This run uses the ASAP7 PDK with modified .lib files. The gates' delay, capacitance and power values were changed, so the results differ from those of the original ASAP7. The other PDK files (.lef, .gds, wire RC) are unchanged.

**src/rtl/cadss_bus_pkg.sv**
```systemverilog
// Shared types for the CADSS snooping bus arbiter.
// Bus opcodes, queued request payload and arbiter FSM states.
package cadss_bus_pkg;

    // Widest request address a queue entry can carry
    localparam int BUS_ADDR_W = 64;

    typedef enum logic [1:0] {
        BUS_RD   = 2'd0,
        BUS_RDX  = 2'd1,
        BUS_UPGR = 2'd2
    } bus_op_t;

    typedef struct packed {
        bus_op_t                 op;
        logic [BUS_ADDR_W-1:0]   addr;
    } bus_req_t;

    typedef enum logic [1:0] {
        ST_IDLE  = 2'd0,
        ST_SNOOP = 2'd1,
        ST_RESP  = 2'd2
    } arb_state_t;

endpackage

```
**src/rtl/cadss_req_fifo.sv**
```systemverilog
// Per-channel request queue for the CADSS bus arbiter.
// Power-of-two depth, wrap-bit pointers, no push-through when full.
module cadss_req_fifo
    import cadss_bus_pkg::*;
#(
    parameter int DEPTH = 4
) (
    input  logic     clk,
    input  logic     rst,
    input  logic     push,
    input  logic     pop,
    input  bus_req_t din,
    output bus_req_t dout,
    output logic     full,
    output logic     empty
);

    localparam int AW = $clog2(DEPTH);

    bus_req_t       mem [DEPTH];
    logic [AW:0]    wr_ptr;
    logic [AW:0]    rd_ptr;
    logic           do_push;
    logic           do_pop;

    assign empty   = (wr_ptr == rd_ptr);
    assign full    = (wr_ptr[AW] != rd_ptr[AW]) &&
                     (wr_ptr[AW-1:0] == rd_ptr[AW-1:0]);
    assign do_push = push && !full;
    assign do_pop  = pop && !empty;
    assign dout    = mem[rd_ptr[AW-1:0]];

    // Advance read/write pointers on accepted push and pop
    always_ff @(posedge clk) begin
        if (rst) begin
            wr_ptr <= '0;
            rd_ptr <= '0;
        end else begin
            if (do_push) wr_ptr <= wr_ptr + (AW+1)'(1);
            if (do_pop)  rd_ptr <= rd_ptr + (AW+1)'(1);
        end
    end

    // Store accepted payload at the write slot
    always_ff @(posedge clk) begin
        if (do_push) mem[wr_ptr[AW-1:0]] <= din;
    end

endmodule

```
**src/rtl/cadss_bus_arbiter.sv**
```systemverilog
// Round-robin snooping bus arbiter for CADSS cache channels.
// Queues requests, broadcasts one snoop at a time, returns completion.
module cadss_bus_arbiter
    import cadss_bus_pkg::*;
#(
    parameter  int NUM_CH      = 4,
    parameter  int ADDR_W      = 32,
    parameter  int FIFO_DEPTH  = 4,
    parameter  int TIMEOUT_CYC = 64,
    localparam int CH_W = (NUM_CH > 1) ? $clog2(NUM_CH) : 1,
    localparam int TO_W = ($clog2(TIMEOUT_CYC) > 0) ?
                          $clog2(TIMEOUT_CYC) : 1
) (
    input  logic                          clk,
    input  logic                          rst_l,
    input  logic [NUM_CH-1:0]             req_valid,
    output logic [NUM_CH-1:0]             req_ready,
    input  logic [NUM_CH-1:0][1:0]        req_type,
    input  logic [NUM_CH-1:0][ADDR_W-1:0] req_addr,
    output logic                          snp_valid,
    output logic [1:0]                    snp_type,
    output logic [ADDR_W-1:0]             snp_addr,
    output logic [CH_W-1:0]               snp_src,
    input  logic [NUM_CH-1:0]             snp_ack,
    input  logic [NUM_CH-1:0]             snp_shared,
    output logic [NUM_CH-1:0]             resp_valid,
    output logic                          resp_shared,
    output logic                          resp_err,
    input  logic [NUM_CH-1:0]             resp_ready,
    output logic                          busy,
    output logic [31:0]                   txn_count
);

    arb_state_t           state_q;
    arb_state_t           state_d;

    bus_req_t             head [NUM_CH];
    logic [NUM_CH-1:0]    q_full;
    logic [NUM_CH-1:0]    q_empty;
    logic [NUM_CH-1:0]    q_pop;

    logic [CH_W-1:0]      rr_q;
    logic [CH_W-1:0]      gnt_idx;
    logic [CH_W-1:0]      cand;
    logic                 gnt_found;

    logic [CH_W-1:0]      src_q;
    bus_op_t              op_q;
    logic [ADDR_W-1:0]    addr_q;
    logic [NUM_CH-1:0]    ack_q;
    logic                 shr_q;
    logic                 err_q;
    logic [TO_W-1:0]      tmo_q;

    logic [NUM_CH-1:0]    src_mask;
    logic [NUM_CH-1:0]    ack_now;
    logic [NUM_CH-1:0]    ack_all;
    logic                 shr_now;
    logic                 snp_done;
    logic                 snp_tmo;

    for (genvar g = 0; g < NUM_CH; g++) begin : g_ch
        bus_req_t pkt;
        logic     unused_addr;

        // Widen the channel request into the queue payload format
        always_comb begin
            pkt                  = '0;
            pkt.op               = bus_op_t'(req_type[g]);
            pkt.addr[ADDR_W-1:0] = req_addr[g];
        end

        assign unused_addr  = ^head[g].addr;
        assign req_ready[g] = !q_full[g];

        cadss_req_fifo #(
            .DEPTH (FIFO_DEPTH)
        ) u_fifo (
            .clk   (clk),
            .rst   (rst_l),
            .push  (req_valid[g]),
            .pop   (q_pop[g]),
            .din   (pkt),
            .dout  (head[g]),
            .full  (q_full[g]),
            .empty (q_empty[g])
        );
    end

    // Pick the first non-empty queue at or after the round-robin pointer
    always_comb begin
        gnt_found = 1'b0;
        gnt_idx   = '0;
        cand      = '0;
        for (int k = 0; k < NUM_CH; k++) begin
            cand = CH_W'((int'(rr_q) + k) % NUM_CH);
            if (!gnt_found && !q_empty[cand]) begin
                gnt_found = 1'b1;
                gnt_idx   = cand;
            end
        end
    end

    // Snoop completion: every channel except the originator has acked
    always_comb begin
        src_mask = NUM_CH'(1) << src_q;
        ack_now  = snp_ack & ~src_mask;
        ack_all  = ack_q | ack_now;
        shr_now  = |(snp_shared & ack_now);
        snp_done = &(ack_all | src_mask);
        snp_tmo  = (tmo_q == TO_W'(TIMEOUT_CYC - 1)) && !snp_done;
    end

    // Next-state and queue pop decode
    always_comb begin
        state_d = state_q;
        q_pop   = '0;
        case (state_q)
            ST_IDLE: begin
                if (gnt_found) begin
                    state_d = ST_SNOOP;
                    q_pop   = NUM_CH'(1) << gnt_idx;
                end
            end
            ST_SNOOP: begin
                if (snp_done || snp_tmo) state_d = ST_RESP;
            end
            ST_RESP: begin
                if (resp_ready[src_q]) state_d = ST_IDLE;
            end
            default: state_d = ST_IDLE;
        endcase
    end

    // Arbiter state register
    always_ff @(posedge clk) begin
        if (rst_l) state_q <= ST_IDLE;
        else       state_q <= state_d;
    end

    // Capture granted request, collect acks and run the timeout
    always_ff @(posedge clk) begin
        if (rst_l) begin
            rr_q   <= '0;
            src_q  <= '0;
            op_q   <= BUS_RD;
            addr_q <= '0;
            ack_q  <= '0;
            shr_q  <= 1'b0;
            err_q  <= 1'b0;
            tmo_q  <= '0;
        end else begin
            case (state_q)
                ST_IDLE: begin
                    if (gnt_found) begin
                        src_q  <= gnt_idx;
                        op_q   <= head[gnt_idx].op;
                        addr_q <= head[gnt_idx].addr[ADDR_W-1:0];
                        rr_q   <= (gnt_idx == CH_W'(NUM_CH - 1)) ?
                                  '0 : gnt_idx + CH_W'(1);
                        ack_q  <= '0;
                        shr_q  <= 1'b0;
                        err_q  <= 1'b0;
                        tmo_q  <= '0;
                    end
                end
                ST_SNOOP: begin
                    ack_q <= ack_all;
                    tmo_q <= tmo_q + TO_W'(1);
                    err_q <= snp_tmo;
                    shr_q <= snp_tmo ? 1'b0 : (shr_q | shr_now);
                end
                default: ;
            endcase
        end
    end

    // Count completion handshakes
    always_ff @(posedge clk) begin
        if (rst_l) begin
            txn_count <= '0;
        end else if (state_q == ST_RESP && resp_ready[src_q]) begin
            txn_count <= txn_count + 32'd1;
        end
    end

    assign snp_valid   = (state_q == ST_SNOOP);
    assign snp_type    = op_q;
    assign snp_addr    = addr_q;
    assign snp_src     = src_q;
    assign resp_valid  = (state_q == ST_RESP) ? src_mask : '0;
    assign resp_shared = (state_q == ST_RESP) && shr_q;
    assign resp_err    = (state_q == ST_RESP) && err_q;
    assign busy        = (state_q != ST_IDLE);

endmodule

```
**config.mk**
```make
export PLATFORM = asap7
export DESIGN_NAME = cadss_bus_arbiter
export DESIGN_NICKNAME = d
export VERILOG_FILES = /design/src/rtl/cadss_bus_pkg.sv /design/src/rtl/cadss_req_fifo.sv /design/src/rtl/cadss_bus_arbiter.sv
export SDC_FILE = /design/constraint.sdc
export NUM_CORES = 1
export LEC_CHECK = 0
export BC_NLDM_LIB_FILES = /design/modified/asap7sc7p5t_AO_RVT_FF_nldm_211120.lib /design/modified/asap7sc7p5t_INVBUF_RVT_FF_nldm_220122.lib /design/modified/asap7sc7p5t_OA_RVT_FF_nldm_211120.lib /design/modified/asap7sc7p5t_SIMPLE_RVT_FF_nldm_211120.lib /design/modified/asap7sc7p5t_SEQ_RVT_FF_nldm_220123.lib
export BUFFER_PORTS_ARGS = -buffer_cell BUFx2_ASAP7_75t_R
export CAP_MARGIN = 30
export CORE_ASPECT_RATIO = 0.6
export CORE_UTILIZATION = 62
export CORNER = BC
export DETAILED_ROUTE_END_ITERATION = 12
export HOLD_SLACK_MARGIN = 6.0
export PLACE_DENSITY_LB_ADDON = 0.2
export SLEW_MARGIN = 20
export SYNTH_ARGS = -nofsm -noshare
export SYNTH_HDL_FRONTEND = slang
export SYNTH_SLANG_ARGS = --single-unit
```
**constraint.sdc**
```tcl
# times in ps, capacitances in fF
create_clock -name clk -period 310 [get_ports clk]
set_input_delay 15.5 -clock clk [delete_from_list [all_inputs] [get_ports clk]]
set_output_delay 15.5 -clock clk [all_outputs]
set_load 10 [all_outputs]
```
**asap7_excerpts/config.mk**
```make
# Some lines of asap7/config.mk
# The design's config.mk overrides what is set with ?=.
export DONT_USE_CELLS          = *x1p*_ASAP7* *xp*_ASAP7*
export DONT_USE_CELLS          += SDF* ICG*
export MIN_ROUTING_LAYER       ?= M2
export MIN_CLK_ROUTING_LAYER   ?= M4
export MAX_ROUTING_LAYER       ?= M7
```
**asap7_excerpts/tech.lef**
```lef
# Some lines of asap7/lef/asap7_tech_1x_201209.lef
LAYER M1
  TYPE ROUTING ;
  DIRECTION VERTICAL ;
  PITCH 0.036 ;
  WIDTH 0.018 ;
END M1
LAYER M2
  TYPE ROUTING ;
  DIRECTION HORIZONTAL ;
  WIDTH 0.018 ;
  PITCH 0.045 0.036 ;
END M2
LAYER M3
  TYPE ROUTING ;
  DIRECTION VERTICAL ;
  PITCH 0.036 ;
  WIDTH 0.018 ;
END M3
LAYER M4
  TYPE ROUTING ;
  DIRECTION HORIZONTAL ;
  PITCH 0.048 ;
  WIDTH 0.024 ;
END M4
LAYER M5
  TYPE ROUTING ;
  DIRECTION VERTICAL ;
  PITCH 0.048 ;
  WIDTH 0.024 ;
END M5
LAYER M6
  TYPE ROUTING ;
  DIRECTION HORIZONTAL ;
  PITCH 0.064 ;
  WIDTH 0.032 ;
END M6
LAYER M7
  TYPE ROUTING ;
  DIRECTION VERTICAL ;
  PITCH 0.064 ;
  WIDTH 0.032 ;
  TYPE ROUTING ;
  DIRECTION VERTICAL ;
END M7
# Some lines of asap7/lef/asap7sc7p5t_28_R_1x_220121a.lef
SITE asap7sc7p5t
  CLASS CORE ;
  SIZE 0.054 BY 0.270 ;
END asap7sc7p5t
```
**asap7_excerpts/setRC.tcl**
```tcl
# Some lines of asap7/setRC.tcl
# Resistance in kohm and capacitance in fF, per um of wire. Final timing uses extracted values instead.
set_layer_rc -layer M2 -resistance 4.62311E-02 -capacitance 1.84542E-01
set_layer_rc -layer M3 -resistance 3.63251E-02 -capacitance 1.53955E-01
set_layer_rc -layer M4 -resistance 2.03083E-02 -capacitance 1.89434E-01
set_layer_rc -layer M5 -resistance 1.93005E-02 -capacitance 1.71593E-01
set_layer_rc -layer M6 -resistance 1.18619E-02 -capacitance 1.76146E-01
set_layer_rc -layer M7 -resistance 1.25311E-02 -capacitance 1.47030E-01
set_wire_rc -signal -resistance 3.23151E-02 -capacitance 1.73323E-01
set_wire_rc -clock -resistance 5.13971E-02 -capacitance 1.44549E-01
```
**asap7_excerpts/modified/cells.lib**
```liberty
/* Modified .lib (not the original ASAP7 values) */
/* An excerpt, not the whole library; the values are the modified ones that the flow read. It holds,
   for a selection of cell families, the type with the most instances after synthesis of run 1. Some
   cells of the worst setup path after synthesis of run 1 are included. Delay tables are given for
   some arcs of that path, cut to the rows and columns near its slews and loads. The other tables
   are samples, cut to their first index points. Units and nominal conditions, the same in each
   file, are given once. Everything else is left out. */
/* /design/modified/asap7sc7p5t_AO_RVT_FF_nldm_211120.lib (modified) */
library (asap7sc7p5t_AO_RVT_FF_nldm_211120) {
  delay_model : table_lookup;
  capacitive_load_unit (1,ff);
  leakage_power_unit : "1pW";
  time_unit : "1ps";
  voltage_unit : "1V";
  nom_voltage : 0.77;
  lu_table_template (delay_template_7x7_x1) {
    variable_1 : input_net_transition;
    variable_2 : total_output_net_capacitance;
  }
  power_lut_template (power_template_7x7_x1) {
    variable_1 : input_transition_time;
    variable_2 : total_output_net_capacitance;
  }
  cell (AO21x1_ASAP7_75t_R) {
    area : 0.08748;
    leakage_power () {
      value : 84.4756;
    }
    pin (Y) {
      direction : output;
      function : "(A1 * A2) + (B)";
      timing () {
        related_pin : "A2";
        timing_sense : positive_unate;
        timing_type : combinational;
        cell_rise (delay_template_7x7_x1) {
          index_1 ("10, 20, 40, 80");
          index_2 ("0.72, 1.44, 2.88");
          values ( \
            "9.77883, 11.3886, 14.279", \
            "11.3197, 12.9689, 15.8797", \
            "13.2363, 14.8761, 17.8302", \
            "15.8272, 17.4972, 20.427" \
          );
        }
      }
      internal_power () {
        related_pin : "B";
        when : "(!A1 * !A2)";
        rise_power (power_template_7x7_x1) {
          index_1 ("5, 10, 20");
          index_2 ("0.72, 1.44, 2.88");
          values ( \
            "0.184353, 0.193026, 0.200547", \
            "0.175501, 0.182638, 0.190423", \
            "0.170318, 0.176787, 0.185009" \
          );
        }
      }
    }
    pin (A1) {
      direction : input;
      capacitance : 0.582808;
    }
    pin (A2) {
      direction : input;
      capacitance : 0.596123;
    }
    pin (B) {
      direction : input;
      capacitance : 0.596395;
    }
  }
}
/* /design/modified/asap7sc7p5t_INVBUF_RVT_FF_nldm_220122.lib (modified) */
library (asap7sc7p5t_INVBUF_RVT_FF_nldm_211120) {
  lu_table_template (delay_template_7x7_x1) {
    variable_1 : input_net_transition;
    variable_2 : total_output_net_capacitance;
  }
  cell (BUFx2_ASAP7_75t_R) {
    area : 0.0729;
    leakage_power () {
      value : 147.864;
    }
    pin (Y) {
      direction : output;
      function : "A";
      timing () {
        related_pin : "A";
        timing_sense : positive_unate;
        timing_type : combinational;
        cell_rise (delay_template_7x7_x1) {
          index_1 ("5, 10, 20, 40");
          index_2 ("1.44, 2.88, 5.76, 11.52");
          values ( \
            "13.4747, 15.9031, 20.2092, 28.3572", \
            "15.0938, 17.516, 21.8248, 29.9713", \
            "17.9631, 20.3702, 24.6681, 32.8134", \
            "21.8586, 24.3432, 28.6552, 36.8783" \
          );
        }
      }
    }
    pin (A) {
      direction : input;
      capacitance : 0.444322;
    }
  }
  cell (INVx1_ASAP7_75t_R) {
    area : 0.04374;
    leakage_power () {
      value : 27.0714;
    }
    pin (Y) {
      direction : output;
      function : "!A";
      timing () {
        related_pin : "A";
        timing_sense : negative_unate;
        timing_type : combinational;
        cell_rise (delay_template_7x7_x1) {
          index_1 ("5, 10, 20");
          index_2 ("0.72, 1.44");
          values ( \
            "3.75808, 5.18704", \
            "4.82754, 6.40386", \
            "6.34103, 8.43486" \
          );
        }
      }
    }
    pin (A) {
      direction : input;
      capacitance : 0.50595;
    }
  }
}
/* /design/modified/asap7sc7p5t_OA_RVT_FF_nldm_211120.lib (modified) */
library (asap7sc7p5t_OA_RVT_FF_nldm_211120) {
  lu_table_template (delay_template_7x7_x1) {
    variable_1 : input_net_transition;
    variable_2 : total_output_net_capacitance;
  }
  cell (OA211x2_ASAP7_75t_R) {
    area : 0.11664;
    leakage_power () {
      value : 140.634;
    }
    pin (Y) {
      direction : output;
      function : "(A1 * B * C) + (A2 * B * C)";
      timing () {
        related_pin : "A1";
        timing_sense : positive_unate;
        timing_type : combinational;
        cell_rise (delay_template_7x7_x1) {
          index_1 ("5, 10, 20");
          index_2 ("1.44, 2.88");
          values ( \
            "14.3257, 16.4602", \
            "15.3762, 17.4399", \
            "17.399, 19.5128" \
          );
        }
      }
    }
    pin (A1) {
      direction : input;
      capacitance : 0.470814;
    }
    pin (A2) {
      direction : input;
      capacitance : 0.496265;
    }
    pin (B) {
      direction : input;
      capacitance : 0.380205;
    }
    pin (C) {
      direction : input;
      capacitance : 0.389117;
    }
  }
}
/* /design/modified/asap7sc7p5t_SIMPLE_RVT_FF_nldm_211120.lib (modified) */
library (asap7sc7p5t_SIMPLE_RVT_FF_nldm_250407) {
  lu_table_template (delay_template_7x7) {
    variable_1 : input_net_transition;
    variable_2 : total_output_net_capacitance;
  }
  power_lut_template (power_template_7x7) {
    variable_1 : input_transition_time;
    variable_2 : total_output_net_capacitance;
  }
  cell (AND2x2_ASAP7_75t_R) {
    area : 0.08748;
    cell_leakage_power : 92.3034;
    leakage_power () {
      value : 92.3034;
    }
    pin (Y) {
      direction : output;
      function : "(A * B)";
      timing () {
        related_pin : "B";
        timing_sense : positive_unate;
        timing_type : combinational;
        cell_rise (delay_template_7x7) {
          index_1 ("40, 80, 160");
          index_2 ("1.44, 2.88");
          values ( \
            "27.972, 31.1846", \
            "33.7516, 37.0231", \
            "40.6573, 44.2041" \
          );
        }
      }
    }
    pin (A) {
      direction : input;
      capacitance : 0.463732;
    }
    pin (B) {
      direction : input;
      capacitance : 0.473149;
    }
  }
  cell (AND3x1_ASAP7_75t_R) {
    area : 0.08748;
    pin (Y) {
      direction : output;
      function : "(A * B * C)";
      timing () {
        related_pin : "C";
        timing_sense : positive_unate;
        timing_type : combinational;
        cell_rise (delay_template_7x7) {
          index_1 ("10, 20");
          index_2 ("0.72, 1.44");
          values ( \
            "22.433, 25.7094", \
            "23.9433, 27.2306" \
          );
        }
      }
    }
    pin (A) {
      direction : input;
      capacitance : 0.535724;
    }
    pin (B) {
      direction : input;
      capacitance : 0.502207;
    }
    pin (C) {
      direction : input;
      capacitance : 0.529242;
    }
  }
  cell (NAND2x1_ASAP7_75t_R) {
    area : 0.08748;
    cell_leakage_power : 79.5949;
    leakage_power () {
      value : 79.5949;
    }
    pin (Y) {
      direction : output;
      function : "(!A) + (!B)";
      timing () {
        related_pin : "A";
        timing_sense : negative_unate;
        timing_type : combinational;
        cell_rise (delay_template_7x7) {
          index_1 ("5, 10");
          index_2 ("0.72, 1.44, 2.88");
          values ( \
            "8.14269, 10.2451, 14.3318", \
            "9.86368, 11.9786, 16.0931" \
          );
        }
      }
    }
    pin (A) {
      direction : input;
      capacitance : 1.00345;
    }
    pin (B) {
      direction : input;
      capacitance : 1.00491;
    }
  }
  cell (NOR2x1_ASAP7_75t_R) {
    area : 0.08748;
    cell_leakage_power : 42.2031;
    leakage_power () {
      value : 42.2031;
    }
    pin (Y) {
      direction : output;
      function : "(!A * !B)";
      timing () {
        related_pin : "A";
        timing_sense : negative_unate;
        timing_type : combinational;
        cell_rise (delay_template_7x7) {
          index_1 ("5, 10");
          index_2 ("0.72, 1.44, 2.88");
          values ( \
            "5.90341, 7.54702, 10.7617", \
            "6.96379, 8.65986, 11.8906" \
          );
        }
      }
      internal_power () {
        related_pin : "B";
        rise_power (power_template_7x7) {
          index_1 ("5, 10");
          index_2 ("0.72, 1.44");
          values ( \
            "0.722643, 0.739344", \
            "0.704076, 0.717925" \
          );
        }
      }
    }
    pin (A) {
      direction : input;
      capacitance : 0.860658;
    }
    pin (B) {
      direction : input;
      capacitance : 0.87231;
    }
  }
  cell (OR3x1_ASAP7_75t_R) {
    area : 0.08748;
    cell_leakage_power : 69.1664;
    leakage_power () {
      value : 69.1664;
    }
    pin (Y) {
      direction : output;
      function : "(A) + (B) + (C)";
      timing () {
        related_pin : "C";
        timing_sense : positive_unate;
        timing_type : combinational;
        cell_rise (delay_template_7x7) {
          index_1 ("5, 10, 20");
          index_2 ("5.76, 11.52");
          values ( \
            "20.6615, 33.375", \
            "21.9331, 34.6497", \
            "23.9499, 36.6661" \
          );
        }
      }
    }
    pin (A) {
      direction : input;
      capacitance : 0.738675;
    }
    pin (B) {
      direction : input;
      capacitance : 0.692901;
    }
    pin (C) {
      direction : input;
      capacitance : 0.730283;
    }
  }
  cell (XNOR2x2_ASAP7_75t_R) {
    area : 0.16038;
    cell_leakage_power : 174.432;
    leakage_power () {
      value : 174.432;
    }
    pin (Y) {
      direction : output;
      function : "(A * B) + (!A * !B)";
    }
    pin (A) {
      direction : input;
      capacitance : 0.800858;
    }
    pin (B) {
      direction : input;
      capacitance : 0.750612;
    }
  }
  cell (XOR2x2_ASAP7_75t_R) {
    area : 0.16038;
    pin (Y) {
      direction : output;
      function : "(A * !B) + (!A * B)";
      timing () {
        related_pin : "B";
        timing_sense : non_unate;
        timing_type : combinational;
        cell_rise (delay_template_7x7) {
          index_1 ("20, 40");
          index_2 ("1.44, 2.88");
          values ( \
            "20.6972, 22.6123", \
            "23.9302, 25.8367" \
          );
        }
      }
    }
    pin (A) {
      direction : input;
      capacitance : 0.736911;
    }
    pin (B) {
      direction : input;
      capacitance : 0.800488;
    }
  }
}
/* /design/modified/asap7sc7p5t_SEQ_RVT_FF_nldm_220123.lib (modified) */
library (asap7sc7p5t_SEQ_RVT_FF_nldm_220123) {
  lu_table_template (delay_template_7x7) {
    variable_1 : input_net_transition;
    variable_2 : total_output_net_capacitance;
  }
  power_lut_template (passive_power_template_7x1) {
    variable_1 : input_transition_time;
  }
  cell (DFFHQNx1_ASAP7_75t_R) {
    area : 0.2916;
    leakage_power () {
      value : 223.033;
    }
    pin (QN) {
      direction : output;
      function : "IQN";
      timing () {
        related_pin : "CLK";
        timing_sense : non_unate;
        timing_type : rising_edge;
        cell_rise (delay_template_7x7) {
          index_1 ("5, 10");
          index_2 ("2.88, 5.76");
          values ( \
            "34.4516, 41.8361", \
            "35.6985, 43.0995" \
          );
        }
      }
    }
    pin (CLK) {
      direction : input;
      capacitance : 0.490689;
      internal_power () {
        when : "(!D * !QN)";
        fall_power (passive_power_template_7x1) {
          index_1 ("5, 10");
          values ( \
            "1.10221, 1.09331" \
          );
        }
      }
    }
    pin (D) {
      direction : input;
      capacitance : 0.584069;
    }
    ff (IQN,IQNN) {
      clocked_on : "CLK";
      next_state : "!D";
    }
  }
}
```
# results with the modified .lib
* Cells and area after synthesis of run 1, for the excerpt's cell types
Cells by type:
- AO21x1 | number 723, area of all instances 63.248 um2
- DFFHQNx1 | number 660, area of all instances 192.456 um2
- NOR2x1 | number 625, area of all instances 54.675 um2
- INVx1 | number 376, area of all instances 16.446 um2
- NAND2x1 | number 225, area of all instances 19.683 um2
- BUFx2 | number 225, area of all instances 16.402 um2
- OA211x2 | number 210, area of all instances 24.494 um2
- OR3x1 | number 95, area of all instances 8.311 um2
- AND2x2 | number 46, area of all instances 4.024 um2
- AND3x1 | number 43, area of all instances 3.762 um2
- XNOR2x2 | number 27, area of all instances 4.330 um2
- XOR2x2 | number 12, area of all instances 1.925 um2
- types not in the excerpt (21) | number 237, area of all instances 26.054 um2
- total | number 3504, area of all instances 435.811 um2

* Cell delays on the worst setup path before layout of run 1
Ideal clock, no wire load.
Start of the path: path type reg-to-reg, launch clock arrival 0.0 ps
Arcs:
- DFFHQNx1 | pins CLK->QN, transitions rise->rise, slew at the input 0.0 ps, fanout 4, load capacitance 3.20 fF, arc delay 34.0 ps
- XOR2x2 | pins B->Y, transitions rise->rise, slew at the input 22.4 ps, fanout 3, load capacitance 2.30 fF, arc delay 22.2 ps
- OR3x1 | pins C->Y, transitions rise->rise, slew at the input 8.5 ps, fanout 3, load capacitance 11.00 fF, arc delay 33.1 ps
- AND2x2 | pins B->Y, transitions rise->rise, slew at the input 56.1 ps, fanout 3, load capacitance 1.81 fF, arc delay 31.1 ps
- AND3x1 | pins C->Y, transitions rise->rise, slew at the input 13.6 ps, fanout 1, load capacitance 0.44 fF, arc delay 21.7 ps
- BUFx2 | pins A->Y, transitions rise->rise, slew at the input 9.9 ps, fanout 5, load capacitance 2.22 fF, arc delay 16.4 ps
- BUFx2 | pins A->Y, transitions rise->rise, slew at the input 10.3 ps, fanout 10, load capacitance 7.87 fF, arc delay 24.9 ps
- BUFx2 | pins A->Y, transitions rise->rise, slew at the input 27.5 ps, fanout 10, load capacitance 5.96 fF, arc delay 26.4 ps
- AO21x1 | pins A2->Y, transitions rise->rise, slew at the input 22.0 ps, fanout 1, load capacitance 0.58 fF, arc delay 11.2 ps
End of the path: arrival 221.1 ps, required time 297.9 ps, slack 76.8 ps

# results with the modified .lib
==> impl_metrics.toml, run 1 <==
[run_status]
status = "finished clean"

[placed_design]
hpwl_mm = 6.53
gp_routability_congestion = 0.599
portBuffers = 233
dp_slack_ps = 71.7

[drt]
first_iter_violations = 746
viasPerCell = 7.36
vias = 33837
dr.pass1.iters = 4
routed_wl_mm = 10.4
ant_nets = 0
drc = 0
wire_per_inst_um = 2.26

[sta]
finalWorstSetupSlack_ps = 53.3
setup_tns_ps = 0
tightest_slew_ps = 158
rsz0062_at_grt = "no"
slew_viol_final = 0
whs_ps = 8.12
period_share_pct = 82.8
finalClockSkew_ps = 7.82
finalSetupViolCount = 0
slew_headroom_pct = 50.6
fmax_ghz = 3.90
hold_violations = 0
fin_crit_ps = 257

[worst_setup_path]
reg2reg_from = "g_ch[0].u_fifo.rd_ptr[1]"
crit_required_ps = 377
cp-start-kind = "flip-flop"
critPathSlowestCell = "AND3x2"
endpoint_kind = "flip-flop"
crit_cells = 9
critPathKind = "flip-flop to flip-flop"
worstPathMaxFanout = 20
crit_buf_inv = 2
reg2reg_to = "g_ch[0].u_fifo.mem[3][10]"
startpoint = "g_ch[0].u_fifo.rd_ptr[1]"
path_cells = "XNOR2x2 > NAND2x1 > OR2x2 > AND2x2 > AND3x2 > BUFx6f > NOR2x1 > AO21x1 > BUFx2"
reg2reg_depth = 9
cp_data_arrival_time_ps = 324
r2r_slack_ps = 53
cp-endpoint = "g_ch[0].u_fifo.mem[3][10]"
slowest_delay_ps = 62
crit_family = "simple AND/OR/NAND/NOR gates"

[clock_tree]
cts_sinks = 660
cts_tree = "done"
cts_resized = 0
clk_pin_slew_ps = 16
clockBufferDepth = 3
clk_latency_ps = 73
cts_setup_buffers = 0
htreeDepth = 2
cts_buffers = 37
ctsHoldBuffers = 758
root_buffer = "BUFx8"

[job]
cap_violations = 0

[synth]
ys_ff_latch = 660
syn_avg_cell_area_um2 = 0.124
ys_async_sr_fraction_pct = 0
synthesis.nets = 3658
synth-main-ff-cell = "DFFHQNx1"
synth_area_um2 = 436
synthDistinctLibCells = 33
syn_inst = 3504
ys_seq_area_share_pct = 44.2
ys.warnings.count = 1

[finish]
final_common_cell = "BUFx2"
diodes = 0
final_cell_mix = "1,043 x BUFx2, 723 x AO21x1, 656 x DFFHQNx1"
multi_input_area_um2 = 207
syn2layout_area_growth_pct = 19.1
drive_gt1_share_pct = 35.5
num-fill-cells = 3179
seq_area_um2 = 193
nNetsFinal = 4539

[power_and_ir_drop]
internal_power_mw = 13.7
p_per_area_mw_per_mm2 = 35800
p_leak_nw = 415
seqPwrFrac_pct = 47.5
power.switching_mw = 4.89
vdd_drop_max_mv = 14.6
combPwrFrac_pct = 40.2
switching_share_pct = 26.3
p_clk_share_pct = 12.3

[grt]
track_usage_pct = 14.9
grt_pass1_wl_mm = 15.9
grt_pass1_vias = 31509
grt_max_degree = 70
overflow = 0

[floorplanning]
die_height_um = 22.5
start_util_pct = 63.0
die_width_um = 36.2
die_area_um2 = 816
std_cell_rows = 75
ioPinCount = 234
core_um2 = 692

[worst_hold_path]
hp-class = "primary input to flip-flop"
## synth_stat cells, drive strengths merged, types with 3 or more instances
master	number	area, um2
BUF	261	19.7
NAND2	226	19.8
OR4	14	1.43
OR3	95	8.31
AO21	723	63.2
OAI21	13	1.52
AO22	3	0.394
AND3	44	3.86
AOI21	7	0.816
AO221	3	0.437
OA211	210	24.5
OA21	79	8.06
AND2	48	4.32
NOR2	625	54.7
NOR3	4	0.642
XNOR2	32	5.21
AOI22	4	0.583
XOR2	12	1.92
AO32	43	5.02
INV	377	16.5
OR2	9	0.787
DFFHQN	660	192
OR5	8	0.933
## final cells by class
class	count	area share, %
Clock buffer	41	2.39
Clock inverter	23	0.315
Inverter	377	3.18
Multi-Input combinational cell	2206	39.9
Sequential cell	660	37.1
Tap cell	188	1.06
Timing Repair Buffer	1103	16.0
## routing by layer
layer | GRT usage (%) | vias to the layer above | routed length [um]
M5 | 2.87 | 4 | 301
M3 | 31.5 | 2291 | 5120
M6 | 0 | 2 | 8
M7 | 0 | - | 3
M4 | 4.86 | 337 | 1390
M2 | 33.4 | 17955 | 3570
M1 | - | 13248 | -
## state kept, by name (all words and copies together) (netlist names), named ones only
register	cells
g_ch.u_fifo.rd_ptr	12
snp_src	2
snp_addr	32
tmo_q	6
shr_q	1
snp_type	2
g_ch.u_fifo.wr_ptr	12
state_q	2
txn_count	32
rr_q	2
ack_q	4
err_q	1
g_ch.u_fifo.mem	544
## how the worst min path moves through the flow
| stage | from | to | slack (ps) | cells after the start |
|---|---|---|---|---|
| 4_1_cts | req_addr[65] | g_ch[2].u_fifo.mem[2][1] | -42 | 2 |
| 2_1_floorplan | req_addr[96] | g_ch[3].u_fifo.mem[0][0] | 17 | 1 |
| 6_report | req_addr[106] | g_ch[3].u_fifo.mem[3][10] | 8 | 6 |
| 3_5_place_dp | req_addr[53] | g_ch[1].u_fifo.mem[2][21] | 32 | 2 |
| 5_1_grt | req_addr[29] | g_ch[0].u_fifo.mem[2][29] | 6 | 6 |
| 3_3_place_gp | ack_q[3] | ack_q[3] | 32 | 2 |
## metrics by stage
stage | instances | util, % | area [um2] | total power, mW
after detailed placement | 3724 | 64.4 | 446 | 15.8
after global placement | 3723 | 64.4 | 446 | 15.7
after global routing | 4598 | 75.0 | 519 | 18.9
final | 4598 | 75.0 | 519 | 18.6
after CTS | 4546 | 74.5 | 515 | 18.4
after floorplan | 3504 | - | 436 | 14.9
## cell families after synthesis
kind of cell,after synthesis,synth area share [%]
DFF,660,44.2
xor gates and xnor gates,44,1.64
AOI/OAI and AO/OA,1087,24.1
and+or+nand+nor,1075,21.8
buffers and inverters,638,8.31
## power by group through the flow
stage	registers (mW)	clock network, mW	logic [mW]
after floorplan	8.86	0	6.05
after global placement	8.94	0	6.75
after detailed placement	8.97	0	6.86
after CTS	8.81	2.27	7.32
after global routing	8.87	2.37	7.70
final	8.82	2.28	7.47
## worst min-delay path, cell delays in order
cell and delay [ps]:
BUFx2 11, BUFx2 12, BUFx2 12, BUFx2 13, BUFx2 16, AO21x1 11
(Power assumes the default switching activity.)
==> run 2, diff against run 1 <==
--- a/config.mk
+++ b/config.mk
@@ -5,11 +5,12 @@
 export SDC_FILE = /design/constraint.sdc
 export NUM_CORES = 1
 export LEC_CHECK = 0
+export ABC_AREA = 1
 export BC_NLDM_LIB_FILES = /design/modified/asap7sc7p5t_AO_RVT_FF_nldm_211120.lib /design/modified/asap7sc7p5t_INVBUF_RVT_FF_nldm_220122.lib /design/modified/asap7sc7p5t_OA_RVT_FF_nldm_211120.lib /design/modified/asap7sc7p5t_SIMPLE_RVT_FF_nldm_211120.lib /design/modified/asap7sc7p5t_SEQ_RVT_FF_nldm_220123.lib
 export BUFFER_PORTS_ARGS = -buffer_cell BUFx2_ASAP7_75t_R
 export CAP_MARGIN = 30
 export CORE_ASPECT_RATIO = 0.6
-export CORE_UTILIZATION = 62
+export CORE_UTILIZATION = 55
 export CORNER = BC
 export DETAILED_ROUTE_END_ITERATION = 12
 export HOLD_SLACK_MARGIN = 6.0
==> constraint.sdc (replaced) <==
# times in ps, capacitances in fF
create_clock -name clk -period 208 [get_ports clk]
set_input_delay 10.4 -clock clk [delete_from_list [all_inputs] [get_ports clk]]
set_output_delay 10.4 -clock clk [all_outputs]
set_load 10 [all_outputs]
# results with the modified .lib
==> impl_metrics.toml, run 2 <==
[run_status]
status = "finished with violations"
violations = "negative setup slack"

[floorplanning]
start_util_pct = 55.8
core_um2 = 827
ioPinCount = 234
die_width_um = 39.4
die_area_um2 = 963
std_cell_rows = 82
die_height_um = 24.4

[synth]
yosysTopAreaCell = "DFFHQNx1"
syn_inst = 3611
ys_seq_area_share_pct = 41.7
synth_top_area_share_pct = 41.7
ys.warnings.count = 1
ys_top_cells_by_count = "885 x AO21x1, 669 x NOR2x1, 660 x DFFHQNx1, 294 x NAND2x1, 227 x AOI21x1"
syn_avg_cell_area_um2 = 0.128
synth_area_um2 = 461
synth-main-ff-cell = "DFFHQNx1"
synthesis.nets = 3765
ys_ff_latch = 660
synthDistinctLibCells = 31
netlist_top_cells_area = "DFFHQNx1 42%, AO21x1 17%, NOR2x1 13%"
synth_most_common_cell = "AO21x1"
ys_async_sr_fraction_pct = 0

[finish]
multi_input_area_um2 = 241
largest_register_ffs = 544
seq_area_um2 = 193
drive_gt1_share_pct = 30.8
diodes = 0
final_common_cell = "BUFx2"
final_cell_mix = "981 x BUFx2, 884 x AO21x1, 667 x NOR2x1"
syn2layout_area_growth_pct = 20.7
fin_area_um2 = 557
nNetsFinal = 4703
num-fill-cells = 3984

[worst_setup_path]
critPathKind = "flip-flop to flip-flop"
worstPathMaxFanout = 14
crit_buf_inv = 3
crit_family = "compound AO/OA/AOI/OAI gates"
endpoint_kind = "flip-flop"
critPathSlowestCell = "DFFHQNx1"
cp-start-kind = "flip-flop"
cpMostUsedCell = "AOI21x1"
slowest_delay_ps = 33
path_cells = "BUFx6f > XNOR2x2 > AO31x2 > AOI21x1 > NOR2x1 > OAI21x1 > NOR2x1 > AOI21x1 > BUFx3 > BUFx12f > OAI21x1 > AOI21x1 > NOR2x1 > AOI21x1"
cp_data_arrival_time_ps = 275
crit_required_ps = 271
r2r_slack_ps = -4

[clock_tree]
root_buffer = "BUFx8"
cts_sinks = 660
cts_tree = "done"
clk_latency_ps = 75
htreeDepth = 2
clockBufferDepth = 3
clk_pin_slew_ps = 17
cts_buffers = 38

[sta]
fin_crit_ps = 212
slew_viol_final = 0
finalWorstSetupSlack_ps = -3.79
fmax_ghz = 4.72
slew_headroom_pct = 53.5
rsz0062_at_grt = "yes"
period_share_pct = 102
tightest_slew_ps = 149
hold_violations = 0
setup_tns_ps = -22.7
finalClockSkew_ps = 8.00
finalSetupViolCount = 16
whs_ps = 10.3

[grt]
track_usage_pct = 14.0
overflow = 0
grt_max_degree = 69
grt_pass1_vias = 33115
grt_pass1_wl_mm = 17.5

[drt]
dr.pass1.iters = 4
first_iter_violations = 803
drc = 0
ant_nets = 0
wire_per_inst_um = 2.38
vias = 35651
routed_wl_mm = 11.4
viasPerCell = 7.46

[power_and_ir_drop]
p_leak_nw = 454
p_per_area_mw_per_mm2 = 51200
vdd_drop_max_mv = 25.5

[worst_hold_path]
hp-class = "primary input to flip-flop"

[placed_design]
gp_routability_congestion = 0.602
portBuffers = 233
placed_cell_area_um2 = 482
hpwl_mm = 7.92

[job]
cap_violations = 0
run 2: logic make-up after synthesis:
| kind of cell | share of synthesized area (%) |
|---|---|
| AO/OA/AOI/OAI | 29.1 |
| XOR/XNOR | 1.42 |
| buffers and inverters | 6.32 |
| flip-flops | 41.7 |
| AND/OR/NAND/NOR | 21.4 |
run 2: timing repair:
| action | 4_1_cts | 5_1_grt |
|---|---|---|
| resized for setup | 14 | 41 |
| pin swaps | 2 | 21 |
| setup endpoints to repair | 31 | 71 |
| setup buffers | 3 | 17 |
| cloned | 0 | 7 |
| hold buffers | 750 | 2 |
| endpoints found under the hold margin | 653 | 1 |
run 2: power breakdown:
group          switching, mW  internal (mW)  total [mW]
logic                   6.13           6.56        12.7
registers               1.06           11.2        12.3
clock network           1.62           1.91        3.53
run 2: cell type report:
| type | count | area share (%) |
|---|---|---|
| multi-input cells | 2515 | 43.3 |
| flip-flops and latches | 660 | 34.6 |
| repair buffers | 1185 | 17.2 |
| clock buffers | 43 | 2.35 |
| inverters | 149 | 1.21 |
| well taps | 206 | 1.08 |
| clock inverters | 23 | 0.322 |
run 2: metal layers:
layer,vias to the layer above,global-route usage [%],wire length (um)
M1,13919,-,-
M2,19307,33.7,4380
M3,2199,27.7,5290
M4,226,4.83,1470
M5,0,1.94,239
M6,0,0,0
M7,-,0,0
run 2: through the flow:
step	utilization, %	setup WS [ps]	std cells	total power [mW]
3_5_place_dp	58.3	-6.68	3937	24.1
6_report	67.3	-3.79	4781	28.5
3_3_place_gp	58.3	-2.18	3937	23.9
4_1_cts	66.8	-0.172	4756	27.9
2_1_floorplan	-	-5.05	3611	22.5
5_1_grt	67.3	-6.36	4781	29.1
run 2: worst reg2reg max path, stage delays in order, from the launching register on:
cell	delay [ps]
DFFHQNx1	33
BUFx6f	15
XNOR2x2	18
AO31x2	11
AOI21x1	7
NOR2x1	10
OAI21x1	7
NOR2x1	11
AOI21x1	17
BUFx3	21
BUFx12f	16
OAI21x1	11
AOI21x1	6
NOR2x1	9
AOI21x1	6
run 2: final timing paths:
check | startpoint | endpoint | cells past startpoint
max reg2reg | g_ch[1].u_fifo.wr_ptr[1] | snp_addr[11] | 14
max | g_ch[1].u_fifo.wr_ptr[1] | snp_addr[11] | 14
min reg2reg | shr_q | shr_q | 1
min | req_addr[92] | g_ch[2].u_fifo.mem[0][28] | 7
